==> config.mk <==
export PLATFORM = asap7
export DESIGN_NAME = pc_gen
export DESIGN_NICKNAME = d
export VERILOG_FILES = /design/src/rtl/pc_gen.sv
export SDC_FILE = /design/constraint.sdc
export NUM_CORES = 1
export LEC_CHECK = 0
export ABC_AREA = 0
export ABC_CLOCK_PERIOD_IN_PS = 770
export BUFFER_PORTS_ARGS = -buffer_cell BUFx4_ASAP7_75t_R
export CAP_MARGIN = 20
export CELL_PAD_IN_SITES_DETAIL_PLACEMENT = 0
export CELL_PAD_IN_SITES_GLOBAL_PLACEMENT = 1
export CORE_ASPECT_RATIO = 1.2
export CORE_MARGIN = 1
export CORE_UTILIZATION = 45
export CORNER = BC
export CTS_CLUSTER_DIAMETER = 8
export DETAILED_ROUTE_END_ITERATION = 7
export PLACE_DENSITY_LB_ADDON = 0.1
export SYNTH_ARGS = -nofsm -noshare
export SYNTH_HDL_FRONTEND = slang
export SYNTH_SLANG_ARGS = --single-unit
==> constraint.sdc <==
# times in ps, capacitances in fF
create_clock -name clk -period 770 [get_ports clk]
set_clock_uncertainty 15 [all_clocks]
set_input_delay 154 -clock clk [delete_from_list [all_inputs] [get_ports clk]]
set_output_delay 154 -clock clk [all_outputs]
set_load 5 [all_outputs]
==> src/rtl/pc_gen.sv <==
// Program-counter generator for the IF stage: sequential stepping, exception/branch
// redirects with a single held slot while the PC cannot advance, and misalignment reporting.
module pc_gen #(
  parameter int                ADDR_W    = 32,
  parameter logic [ADDR_W-1:0] RESET_VEC = '0,
  parameter int                STEP      = 4
) (
  input  logic              clk,
  input  logic              rst,
  input  logic              stall,
  input  logic              if_ready,
  input  logic              exc_flag_i,
  input  logic [ADDR_W-1:0] exc_addr_i,
  input  logic              branch_flag_i,
  input  logic [ADDR_W-1:0] branch_addr_i,
  output logic [ADDR_W-1:0] pc,
  output logic [ADDR_W-1:0] pc_next_seq,
  output logic              ce,
  output logic              redir_pending,
  output logic              misalign
);

  localparam int                SH     = $clog2(STEP);
  localparam logic [ADDR_W-1:0] STEP_W = ADDR_W'(STEP);

  logic [ADDR_W-1:0] r_pc;
  logic [ADDR_W-1:0] r_target;
  logic              r_ce;
  logic              r_pend;
  logic              r_pend_exc;
  logic              r_misalign;

  logic              w_advance;
  logic              w_redir_valid;
  logic [ADDR_W-1:0] w_redir_addr;
  logic [ADDR_W-1:0] w_pc_next_seq;
  logic              w_redir_misaligned;

  assign w_advance     = r_ce & ~stall & if_ready;
  assign w_pc_next_seq = r_pc + STEP_W;

  // Redirect source in priority order: live exception, live branch, held entry.
  always_comb begin
    w_redir_valid = 1'b0;
    w_redir_addr  = '0;
    if (exc_flag_i) begin
      w_redir_valid = 1'b1;
      w_redir_addr  = exc_addr_i;
    end else if (branch_flag_i) begin
      w_redir_valid = 1'b1;
      w_redir_addr  = branch_addr_i;
    end else if (r_pend) begin
      w_redir_valid = 1'b1;
      w_redir_addr  = r_target;
    end
  end

  assign w_redir_misaligned = w_redir_valid && (w_redir_addr[SH-1:0] != '0);

  always_ff @(posedge clk) begin
    if (!rst) begin
      r_ce       <= 1'b0;
      r_pc       <= RESET_VEC;
      r_pend     <= 1'b0;
      r_pend_exc <= 1'b0;
      r_target   <= '0;
      r_misalign <= 1'b0;
    end else begin
      r_ce       <= 1'b1;
      r_misalign <= 1'b0;
      if (w_advance) begin
        r_pc       <= w_redir_valid ? w_redir_addr : w_pc_next_seq;
        r_misalign <= w_redir_misaligned;
        r_pend     <= 1'b0;
        r_pend_exc <= 1'b0;
      end else if (r_ce) begin
        // A held exception is sticky against later branches; a newer exception replaces anything.
        if (exc_flag_i) begin
          r_target   <= exc_addr_i;
          r_pend     <= 1'b1;
          r_pend_exc <= 1'b1;
        end else if (branch_flag_i && !(r_pend && r_pend_exc)) begin
          r_target   <= branch_addr_i;
          r_pend     <= 1'b1;
          r_pend_exc <= 1'b0;
        end
      end
    end
  end

  assign pc            = r_pc;
  assign pc_next_seq   = w_pc_next_seq;
  assign ce            = r_ce;
  assign redir_pending = r_pend;
  assign misalign      = r_misalign;

endmodule
Word-level counts from Yosys, hierarchy flattened
Cells that the tools add are included.
{"block": "totals", "register_bits": 68, "mem_bits_ro": 0, "ram_bits": 0, "output_inout_bits": 67, "latch_bits": 0, "inputBits": 70, "memories": 0}
{"block": "op_classes", "eq_ne": 0, "reduce_logical": 10, "shift": 0, "n_bitwise": 5, "muxes": 14, "n_div": 0, "order_cmp": 0, "n_mul": 0, "addsub": 1}
{"operator": "2-to-1 mux 32 bit", "count": 6}
{"operator": "adder 32 x 3 -> 32 bit, second input constant", "count": 1}
{"operator": "2-to-1 mux 1 bit", "count": 8}
{"operator": "AND reduction 2 bit", "count": 2}
{"operator": "nonzero test 2 bit", "count": 2}
{"operator": "logical AND 1 bit", "count": 3}
{"operator": "inverter 1 bit", "count": 3}
{"operator": "AND reduction 3 bit", "count": 1}
{"operator": "AND 1 bit", "count": 2}
{"operator": "OR reduction 2 bit", "count": 1}
{"operator": "zero test 1 bit", "count": 1}

Longest topological paths before layout
Gate-level depths: netlist of the first run.
{"block": "depth", "ltp_word": 5, "mapped_depth": 7}

Least setup slack after synthesis of the first run
OpenSTA, ideal clock, no wires.
{"block": "synth_timing", "path_type": "register -> output", "start": "register r_pc[2] (netlist: pc[2])", "end": "output port pc_next_seq[23]", "arrival_time_ps": 232.2, "path_slack_ps": 368.8, "path_buffers": 2, "path_stages_with_launch": 8, "path_cell_list": "DFFHQNx1 OR4x1 BUFx6f OR3x2 BUFx6f OR5x1 OAI21x1 AND2x2"}
{"block": "synth_between", "elab_chain_len": 1}
{"element": "from (decl)", "line": "26", "rtl": "logic [ADDR_W-1:0] r_pc;"}
{"element": "from (signal assigned)", "line": "72", "rtl": "r_pc <= w_redir_valid ? w_redir_addr : w_pc_next_seq;"}
{"element": "adder 32 x 3 -> 32 bit", "line": "40", "rtl": "assign w_pc_next_seq = r_pc + STEP_W;"}
{"element": "to (decl)", "line": "17", "rtl": "output logic [ADDR_W-1:0] pc_next_seq,"}
Every way passes these cells.

Worst setup path in the final report of the first run
Ends and elaborated chain as after synthesis.

==> metrics.md, run 1 <==
| Metric | Value |
|---|---|
| R2R depth | `5` |
| Antenna Cells | `0` |
| Worst path max stage delay | `57 ps` |
| Detailed Place HPWL | `1.33 mm` |
| Post-synth cell types | `35` |
| Worst Hold Launch | `pc[21]` |
| Starting Density | `46.0%` |
| Dpl ws | `312 ps` |
| Global-route wire length before repair | `2.81 mm` |
| Tcrit/Tclk final | `62.3%` |
| Ys Warns | `1` |
| Placed cells | `801` |
| Share of the synthesized area in the top cell type | `28.0%` |
| IO Port Bufs | `136` |
| Cell Area, Placed | `83.7 um2` |
| Ys async rst share | `0%` |
| Seq/Total Area, Yosys | `28.0%` |
| Synth Instances | `616` |
| Power Total | `0.345 mW` |
| Die area | `212 um2` |
| Clock-pin transition on the worst setup and hold timing paths | `18 ps` |
| Status | `complete, no violations` |
| CTS H-tree depth | `3` |
| Synth Net Count | `686` |
| Clock latency on the worst-skew pair | `48 ps` |
| Clock Tree Buf Depth | `2` |
| Layout Cells excl Fill | `817` |
| Ports | `137` |
| Critical-path cell list | `OR4x1 -> OR3x2 -> OR5x1 -> OAI21x1 -> AND2x2 -> BUFx4` |
| Count of final max-slew check failures | `0` |
| Synth top area cells | `DFFHQNx1 (28%), AO21x1 (9.3%), OA211x2 (8.6%)` |
| Die width | `13.4 um` |
| Total Wirelength | `1.83 mm` |
| Initial DRC count | `166` |
| # hold bufs at CTS | `0` |
| WL/cell | `2.24 um` |
| Max Cap Viol | `0` |
| CTS Sinks | `68` |
| Min Clock Period, post-route | `480 ps` |
| Worst Setup Start Kind | `flop` |
| CTS tree | `built` |
| Post-CTS Setup Bufs | `0` |
| Final instance area | `85.2 um2` |
| Num rows | `50` |
| Core ar. | `154 um2` |
| Final hold violations | `0` |
| Clk root buf | `BUFx4` |
| Avg Cell Area, Syn | `0.115 um2` |
| Seq cells post-synth | `68` |
| Primary FF master, synth | `DFFHQNx1` |
| Post-synth top area cell | `DFFHQNx1` |
| Leakage | `55.2 nW` |
| Hold endpoint | `pc[21]` |
| Post-layout net count | `782` |
| Critical Path Fanout Max | `12` |
| Pwr/cell area | `4050 nW/um2` |
| Height of the die | `15.7 um` |
| Critical Path End Type | `output pin` |
| Worst slew pin tran | `208 ps` |
| Routability cong. | `0.582` |
| Worst Hold Class | `flop to flop` |
| Slew Limit Headroom | `35.0%` |
| Share of layout cells above drive strength 1 | `44.6%` |
| Vias after detailed routing | `6087` |
| Arrival time worst endpoint | `311 ps` |
| Crit Reg-Reg Startpoint | `redir_pending` |
| Num CTS Buffers | `9` |
| Detailed-route DRC error count | `0` |
| Syn-to-layout area delta | `20.3%` |
| CP Class | `flop to output pin` |
| Worst EP required | `601 ps` |
| First-pass DRT Iterations | `4` |
| Overflow after GRT | `0` |
| Maximum vdd drop | `1.01 mV` |
| Final Util | `55.4%` |
| Vias in the first global route | `5704` |
| RSZ-0062 raised after global routing | `no` |
| Final TNS setup | `0 ps` |
| Most common cell in the netlist | `AO21x1` |
| Max Clock Freq | `2080 MHz` |
| RR Endpoint | `pc[16]` |
| Hold WS | `33.3 ps` |
| Slowest stage cell, crit path | `OR4x1` |
| Final setup viols | `0` |
| Total track usage | `10.5%` |
| Commonest cells post-synth | `AO21x1 (75), INVx1 (72), DFFHQNx1 (68), OA211x2 (52), OR3x1 (49)` |
| # resized after CTS | `0` |
| Synthesized cell area | `70.8 um2` |
| Final ANT Viol Nets | `0` |
| Hold Path Stages | `1` |
| Largest net degree at the start of global routing | `65` |
| Vias/cell | `7.45` |
| Worst setup margin | `290 ps` |
| Worst reg2reg setup slack | `409 ps` |
==> worst max-delay path by stage <==
| stage | endpoint | from |
|---|---|---|
| 2_1_floorplan | pc_next_seq[23] | pc[2] |
| 3_3_place_gp | r_target[11] | exc_flag_i |
| 3_5_place_dp | r_target[4] | exc_flag_i |
| 4_1_cts | pc_next_seq[23] | pc[2] |
| 5_1_grt | pc_next_seq[23] | pc[2] |
| 6_report | pc_next_seq[23] | pc[2] |
==> layer usage <==
metal | part of all wire (%) | track usage (%) | routed length (um)
M7 | 0 | 0 | 0
M6 | 0 | 0 | 0
M5 | 4.8 | 3.93 | 87
M4 | 11 | 3.20 | 206
M3 | 46 | 19.9 | 835
M2 | 38 | 24.3 | 695
==> state kept, by name, summed over array words and instances (netlist names) <==
signal,cells
pc,32
r_target,32
ce,1
misalign,1
r_pend_exc,1
redir_pending,1
==> critical path, delay by kind of cell, from the launching register on <==
kind	cells	cell delay [ps]
AND/OR/NAND/NOR	4	171
buffers and inverters	1	20
AO/OA/AOI/OAI	1	12
flip-flops	1	56
==> logic make-up (layout without fill, tap and decap cells) <==
logic type / Yosys count / in the layout / share of synthesized area (%)
xor+xnor: 17 / 17 / 3.85
simple gates: 194 / 194 / 25.5
buf+inv: 124 / 225 / 10.1
compound gates: 213 / 213 / 32.6
flops: 68 / 68 / 28.0
==> cells in the final DEF, fill, tap and decap left out, types with 3 or more instances in the layout <==
cell type,Yosys,final
OR2x2,11,11
OAI22x1,3,3
OA211x2,52,52
BUFx4,0,145
NAND2x1,41,41
OA21x2,33,33
INVx3,0,4
OR5x1,6,6
OR3x1,49,49
XNOR2x2,16,16
AND3x1,11,11
DFFHQNx1,68,68
NOR3x1,5,5
AO21x1,75,75
AOI21x1,7,7
AO221x1,4,3
AND2x2,45,45
AOI221x1,4,4
INVx1,72,72
OR4x1,11,11
AO32x1,13,13
AND5x1,3,3
NOR2x1,5,5
OAI21x1,15,15
==> final cells by class <==
cell class	instances	area (um2)
tap	100	2.92
clock buffer	12	1.18
clock inverter	4	0.292
sequential	68	19.8
multi-input combinational	424	43.9
fill	859	68.6
timing repair buffer	137	14.0
inverter	72	3.15
==> power by group <==
group / switching (mW) / internal, mW / leakage [nW] / total (mW)
clock network: 0.0505 / 0.0369 / 1.05 / 0.0874
registers: 0.00965 / 0.144 / 11.1 / 0.153
logic: 0.0484 / 0.0561 / 43.1 / 0.105
(Power assumes the default switching activity.)
==> run 2: changes to the inputs <==
--- a/config.mk
+++ b/config.mk
@@ -5,15 +5,15 @@
 export SDC_FILE = /design/constraint.sdc
 export NUM_CORES = 1
 export LEC_CHECK = 0
-export ABC_AREA = 0
-export ABC_CLOCK_PERIOD_IN_PS = 770
+export ABC_AREA = 1
+export ABC_CLOCK_PERIOD_IN_PS = 490
 export BUFFER_PORTS_ARGS = -buffer_cell BUFx4_ASAP7_75t_R
 export CAP_MARGIN = 20
 export CELL_PAD_IN_SITES_DETAIL_PLACEMENT = 0
 export CELL_PAD_IN_SITES_GLOBAL_PLACEMENT = 1
 export CORE_ASPECT_RATIO = 1.2
 export CORE_MARGIN = 1
-export CORE_UTILIZATION = 45
+export CORE_UTILIZATION = 42
 export CORNER = BC
 export CTS_CLUSTER_DIAMETER = 8
 export DETAILED_ROUTE_END_ITERATION = 7
==> constraint.sdc (replaced) <==
# times in ps, capacitances in fF
create_clock -name clk -period 490 [get_ports clk]
set_clock_uncertainty 15 [all_clocks]
set_input_delay 98 -clock clk [delete_from_list [all_inputs] [get_ports clk]]
set_output_delay 98 -clock clk [all_outputs]
set_load 5 [all_outputs]
==> run 2 against run 1 <==
  * Count of clock-buffer cells in the layout grew 3
  * Largest power group unchanged
  * Wire length shrank 4.4%
  * Sequential power grew 53%
  * Non-clock buffer count grew 3
  * Combinational power grew 45%
==> metrics.md, run 2 <==
| Metric | Value |
|---|---|
| Status | `complete, no violations` |
| CTS Sinks | `68 (unchanged)` |
| Synth Instances | `627 (+1.8%)` |
| Share of layout cells above drive strength 1 | `43.1% (-1.5 points)` |
| Area share of fa/ha/maj cells after synthesis | `0% (unchanged)` |
| # hold bufs at CTS | `0 (unchanged)` |
| Ys async rst share | `0% (unchanged)` |
| Critical Path End Type | `output pin` |
| Detailed Place HPWL | `1.33 mm (+0.39%)` |
| Primary FF master, synth | `DFFHQNx1` |
| Final TNS setup | `0 ps (unchanged)` |
| RSZ-0062 raised after global routing | `no` |
| Final ANT Viol Nets | `0 (unchanged)` |
| Post-CTS Setup Bufs | `0 (unchanged)` |
| Compound-Gate Fraction of Synth Area | `33.6% (+1.0 points)` |
| Synthesized cell area | `73.0 um2 (+3.2%)` |
| Multi-input logic area | `46.3 um2 (+5.6%)` |
| Seq cells post-synth | `68 (unchanged)` |
| Clk root buf | `BUFx4` |
| Die area | `231 um2 (+9.0%)` |
| Clock latency on the worst-skew pair | `48 ps (about the same)` |
| Cell Area, Placed | `87.2 um2 (+4.1%)` |
| Max Clock Freq | `2570 MHz` |
| Maximum vdd drop | `1.79 mV (+78%)` |
| CP Class | `flop to output pin` |
| Max Cap Viol | `0 (unchanged)` |
| Largest family of logic cells by synthesized area | `compound AO/OA/AOI/OAI gates` |
| Post-synth top area cell | `DFFHQNx1` |
| Vias after detailed routing | `5717 (-6.1%)` |
| Num CTS Buffers | `9 (unchanged)` |
| Die width | `14.0 um (+4.4%)` |
| Total track usage | `9.35% (-1.1 points)` |
| Final Util | `52.1% (-3.3 points)` |
| Global-route wire length before repair | `2.71 mm (-3.6%)` |
| Final instance area | `89.3 um2 (+4.8%)` |
| Tcrit/Tclk final | `79.4%` |
| Slew Limit Headroom | `47.3% (+12 points)` |
| Total Wirelength | `1.75 mm (-4.4%)` |
| Routability cong. | `0.544 (-6.5%)` |
| Commonest cells post-synth | `INVx1 (78), DFFHQNx1 (68), OA21x2 (66), AND2x2 (53), AO21x1 (53)` |
| CTS H-tree depth | `3 (unchanged)` |
| Ys Warns | `1 (unchanged)` |
| Vias/cell | `6.74 (-9.5%)` |
| Most common cell on crit path | `NOR2x2` |
| CTS tree | `built` |
| Pwr/cell area | `6390 nW/um2 (+58%)` |
| Worst EP required | `377 ps (-224 ps)` |
| Worst Hold Class | `flop to flop` |
| Critical-path cell list | `NOR2x2 -> NAND2x1 -> NOR2x2 -> NAND2x2 -> NOR2x2 -> INVx1 -> OAI21x1 -> AND2x2 -> BUFx4` |
| IO Port Bufs | `136 (unchanged)` |
| Count of final max-slew check failures | `0 (unchanged)` |
| Syn-to-layout area delta | `22.3%` |
| Hold WS | `25.7 ps (-7.67 ps)` |
| Starting Density | `42.6% (-3.4 points)` |
| First-pass DRT Iterations | `3 (-1)` |
| Core ar. | `172 um2 (+12%)` |
| Worst path max stage delay | `58 ps (about the same)` |
| Synth Net Count | `697 (+1.6%)` |
| Synth top area cells | `DFFHQNx1 (27%), OA21x2 (9.2%), AND2x2 (6.3%)` |
| Avg Cell Area, Syn | `0.116 um2 (+1.4%)` |
| Detailed-route DRC error count | `0 (unchanged)` |
| Final setup viols | `0 (unchanged)` |
| Worst slew pin tran | `169 ps (-39.3 ps)` |
| Most common cell in the netlist | `INVx1` |
| Slowest stage cell, crit path | `DFFHQNx1` |
| Simple-gate share of the synthesized area | `26.5% (+0.97 points)` |
| Leakage | `55.8 nW (+1.1%)` |
| Ports | `137 (unchanged)` |
| Clock-pin transition on the worst setup and hold timing paths | `17 ps (-2 ps)` |
| Antenna Cells | `0 (unchanged)` |
| Largest net degree at the start of global routing | `63 (-3.1%)` |
| Seq/Total Area, Yosys | `27.2% (-0.86 points)` |
| Most frequent cells in the layout | `BUFx4 (145), INVx1 (78), DFFHQNx1 (68)` |
| Sequential cell area | `19.8 um2 (unchanged)` |
| Min Clock Period, post-route | `389 ps` |
| Post-synth cell types | `31 (-11%)` |
| Clock Tree Buf Depth | `2 (unchanged)` |
| Post-layout net count | `807 (+3.2%)` |
| Height of the die | `16.4 um (+4.5%)` |
| Xor and xnor area share after synthesis | `3.31% (-0.54 points)` |
| Critical Path Fanout Max | `8 (-4)` |
| Overflow after GRT | `0 (unchanged)` |
| Vias in the first global route | `5581 (-2.2%)` |
| WL/cell | `2.06 um (-7.9%)` |
| Arrival time worst endpoint | `276 ps (-35 ps)` |
| Worst Setup Start Kind | `flop` |
| Initial DRC count | `81 (-51%)` |
| Num rows | `53 (+6.0%)` |
| Share of the synthesized area in the top cell type | `27.2% (-0.86 points)` |
| Final hold violations | `0 (unchanged)` |
| Fillers | `962 (+12%)` |
| Commonest non-fill, non-tap cell in the layout | `BUFx4` |
| # resized after CTS | `0 (unchanged)` |
==> run 2: cell count changes after synthesis, moves of 17 or more <==
cell,previous run,this run
OR3x1,49,1
AO21x1,75,53
OAI21x1,15,32
AND3x1,11,31
OA211x2,52,8
NOR2x1,5,42
OA21x2,33,66
AOI211x1,2,22
==> run 2: cell families after synthesis <==
| group | after synthesis |
|---|---|
| XOR/XNOR | 15 |
| buffers and inverters | 124 |
| AND/OR/NAND/NOR | 203 |
| flip-flops | 68 |
| AO/OA/AOI/OAI | 217 |
==> run 2: path summary, 6_finish.rpt <==
kind	from	to	slack [ps]	cells after the start
setup reg to reg	ce	r_target[1]	175	7
hold / removal	pc[7]	pc[7]	26	1
setup / recovery	pc[5]	pc_next_seq[20]	101	9
hold reg to reg	pc[7]	pc[7]	26	1
==> run 2: power by group <==
group | internal [mW] | switching (mW)
Sequential | 0.225 | 0.00891
Clock | 0.105 | 0.0805
Combinational | 0.0757 | 0.0759
Total | 0.406 | 0.165
==> run 2: area by class of cell <==
cell class	instances	share of cell area, %
Clock buffer	15	2.30
Clock inverter	1	0.0816
Inverter	83	4.20
Multi-Input combinational cell	435	51.8
Sequential cell	68	22.2
Tap cell	106	3.46
Timing Repair Buffer	140	15.9
==> run 2: per-layer routing <==
| layer | vias up | track usage, % | wire length [um] |
|---|---|---|---|
| M1 | 2296 | - | - |
| M5 | 0 | 3.40 | 81 |
| M7 | - | 0 | 0 |
| M2 | 3031 | 21.3 | 703 |
| M4 | 87 | 2.60 | 147 |
| M3 | 303 | 18.4 | 813 |
| M6 | 0 | 0 | 0 |
==> run 2: critical path: cells and delay by family, from the launching register on <==
| family | cells | cell delay [ps] |
|---|---|---|
| AOI/OAI and AO/OA | 1 | 11 |
| buffers and inverters | 2 | 35 |
| DFF | 1 | 58 |
| and+or+nand+nor | 6 | 121 |
==> run 2: through the flow <==
| step | worst slack [ps] | total power [mW] | instances |
|---|---|---|---|
| floorplan | 170 | 0.351 | 627 |
| global placement | 96.9 | 0.392 | 832 |
| detailed placement | 93.5 | 0.393 | 832 |
| CTS | 98.1 | 0.574 | 848 |
| global route | 88.3 | 0.586 | 848 |
| finish | 101 | 0.571 | 848 |
==> run 3: changes to the inputs <==
--- a/config.mk
+++ b/config.mk
@@ -5,8 +5,8 @@
 export SDC_FILE = /design/constraint.sdc
 export NUM_CORES = 1
 export LEC_CHECK = 0
-export ABC_AREA = 1
-export ABC_CLOCK_PERIOD_IN_PS = 490
+export ABC_AREA = 0
+export ABC_CLOCK_PERIOD_IN_PS = 360
 export BUFFER_PORTS_ARGS = -buffer_cell BUFx4_ASAP7_75t_R
 export CAP_MARGIN = 20
 export CELL_PAD_IN_SITES_DETAIL_PLACEMENT = 0
==> constraint.sdc (replaced) <==
# times in ps, capacitances in fF
create_clock -name clk -period 360 [get_ports clk]
set_clock_uncertainty 15 [all_clocks]
set_input_delay 72 -clock clk [delete_from_list [all_inputs] [get_ports clk]]
set_output_delay 72 -clock clk [all_outputs]
set_load 5 [all_outputs]
==> run 3 against run 2 <==
  * Cell area is 1.8% lower
  * Register-to-register slack got worse by 94 ps
  * Global-route usage rose by 1.0 points
  * First-iteration DRC count grew 41%
  * Flip-flop and latch count stayed put
  * Sequential power is 39% higher
  * Sequential share of layout area is 0.46 points higher
==> metrics.md, run 3 (synthesis results as in run 1) <==
| Metric | Value |
|---|---|
| Status | `complete, no violations` |
| Hold Path Stages | `1 (unchanged)` |
| Worst Setup Start Kind | `flop` |
| Share of layout cells above drive strength 1 | `47.2% (+4.0 points)` |
| Worst Hold Class | `flop to flop` |
| Die width | `13.9 um (-1.3%)` |
| IO Port Bufs | `136 (unchanged)` |
| Crit Reg-Reg Startpoint | `redir_pending` |
| Tcrit/Tclk final | `98.6%` |
| Final instance area | `87.7 um2 (-1.8%)` |
| Syn-to-layout area delta | `24.0%` |
| Commonest non-fill, non-tap cell in the layout | `BUFx4` |
| WL/cell | `2.30 um (+12%)` |
| Core ar. | `165 um2 (-3.7%)` |
| CTS H-tree depth | `3 (unchanged)` |
| Total Wirelength | `1.94 mm (+11%)` |
| Critical Path Fanout Max | `7 (-1)` |
| Cell Area, Placed | `85.1 um2 (-2.3%)` |
| Overflow after GRT | `0 (unchanged)` |
| Most frequent cells in the layout | `BUFx4 (145), AO21x1 (75), INVx1 (72)` |
| Vias/cell | `7.46 (+11%)` |
| Vias after detailed routing | `6279 (+9.8%)` |
| Detailed-route DRC error count | `0 (unchanged)` |
| Num CTS Buffers | `9 (unchanged)` |
| Pwr/cell area | `8840 nW/um2 (+38%)` |
| R2R depth | `6 (-1)` |
| Final setup viols | `0 (unchanged)` |
| Worst Hold Launch | `pc[6]` |
| Initial DRC count | `114 (+41%)` |
| Clock-pin transition on the worst setup and hold timing paths | `17 ps (about the same)` |
| Clk root buf | `BUFx4` |
| Die area | `225 um2 (-2.7%)` |
| Global-route wire length before repair | `2.97 mm (+9.7%)` |
| Detailed Place HPWL | `1.42 mm (+6.7%)` |
| Worst reg2reg setup slack | `80 ps (-94 ps)` |
| Worst slew pin tran | `130 ps (-39.0 ps)` |
| Max Clock Freq | `2820 MHz` |
| Total track usage | `10.4% (+1.0 points)` |
| Final TNS setup | `0 ps (unchanged)` |
| Height of the die | `16.2 um (-1.4%)` |
| Maximum vdd drop | `2.04 mV (+13%)` |
| Min Clock Period, post-route | `355 ps` |
| Count of final max-slew check failures | `0 (unchanged)` |
| Max Cap Viol | `0 (unchanged)` |
| Clock Tree Buf Depth | `2 (unchanged)` |
| GRT M3 Usage | `19.6% (+1.3 points)` |
| Largest net degree at the start of global routing | `58 (-7.9%)` |
| Clock latency on the worst-skew pair | `47 ps (about the same)` |
| Grt peak-use layer | `M2` |
| First-pass DRT Iterations | `4 (+1)` |
| Antenna Cells | `0 (unchanged)` |
| Leakage | `58.4 nW (+4.7%)` |
| M2 usage | `24.6% (+3.3 points)` |
| Critical Path End Type | `output pin` |
| Slew Limit Headroom | `59.5% (+12 points)` |
| Vias in the first global route | `5845 (+4.7%)` |
| Arrival time worst endpoint | `268 ps (-8 ps)` |
| Grt M4 use | `3.18% (+0.59 points)` |
| Ports | `137 (unchanged)` |
| Post-layout net count | `803 (-0.50%)` |
| Final ANT Viol Nets | `0 (unchanged)` |
| Starting Density | `42.8% (+0.26 points)` |
| CTS tree | `built` |
| CP Class | `flop to output pin` |
| Worst EP required | `273 ps (-104 ps)` |
| Hold endpoint | `pc[6]` |
| Final hold violations | `0 (unchanged)` |
| Routability cong. | `0.543 (about the same)` |
| CTS Sinks | `68 (unchanged)` |
| RR Endpoint | `pc[28]` |
| Num rows | `52 (-1.9%)` |
[run 3: critical path, cell delays in order, from the launching register on]
cell	delay, ps
DFFHQNx2	49
OR3x4	42
OR3x2	35
BUFx3	21
OR3x2	30
XNOR2x2	22
BUFx4	20
[run 3: how the worst max path moves through the flow]
stage / end / slack (ps) / startpoint / depth (start not counted)
final: pc_next_seq[16] / 5 / pc[7] / 6
after global routing: pc_next_seq[16] / -0.6 / pc[7] / 6
after CTS: pc_next_seq[23] / -0.05 / pc[7] / 6
after detailed placement: pc_next_seq[23] / 46 / pc[7] / 6
after global placement: pc_next_seq[23] / 48 / pc[7] / 6
after floorplan: pc_next_seq[23] / 41 / pc[2] / 7
[run 3: timing repair]
item	in CTS	in global routing
setup buffers	1	7
endpoints found under the setup margin	6	9
gates resized for setup	3	4
hold buffers	0	0
pin swaps	2	2
[run 3: metrics by stage]
stage | util, % | total power, mW | hold slack, ps | instances | setup slack (ps)
after floorplan | - | 0.496 | 30.4 | 616 | 40.8
after global placement | 51.5 | 0.562 | 33.5 | 818 | 47.7
after detailed placement | 51.5 | 0.563 | 33.9 | 818 | 45.5
after CTS | 52.7 | 0.776 | 34.2 | 835 | -0.0453
after global routing | 53.1 | 0.795 | 36.2 | 842 | -0.567
final | 53.1 | 0.776 | 34.9 | 842 | 5.18
[run 3: where the power goes]
| group | internal (mW) | total, mW | leakage, nW | switching [mW] |
|---|---|---|---|---|
| registers | 0.308 | 0.326 | 11.2 | 0.0182 |
| clock network | 0.117 | 0.220 | 1.40 | 0.103 |
| logic | 0.121 | 0.229 | 45.8 | 0.108 |
| total | 0.546 | 0.776 | 58.4 | 0.229 |
[run 3: routing by layer]
| metal | share of wire (%) | up-vias | routed length, um |
|---|---|---|---|
| M3 | 46 | 430 | 895 |
| M2 | 40 | 3361 | 768 |
| M1 | - | 2401 | - |
| M7 | 0 | - | 0 |
| M5 | 4.0 | 0 | 77 |
| M4 | 10 | 87 | 198 |
| M6 | 0 | 0 | 0 |
[run 3: area by class of cell]
type | instances | area (um2)
Clock buffer | 16 | 1.79
Fill cell | 974 | 77.5
Inverter | 72 | 3.15
Multi-Input combinational cell | 424 | 43.9
Sequential cell | 68 | 19.9
Tap cell | 104 | 3.03
Timing Repair Buffer | 158 | 16.0
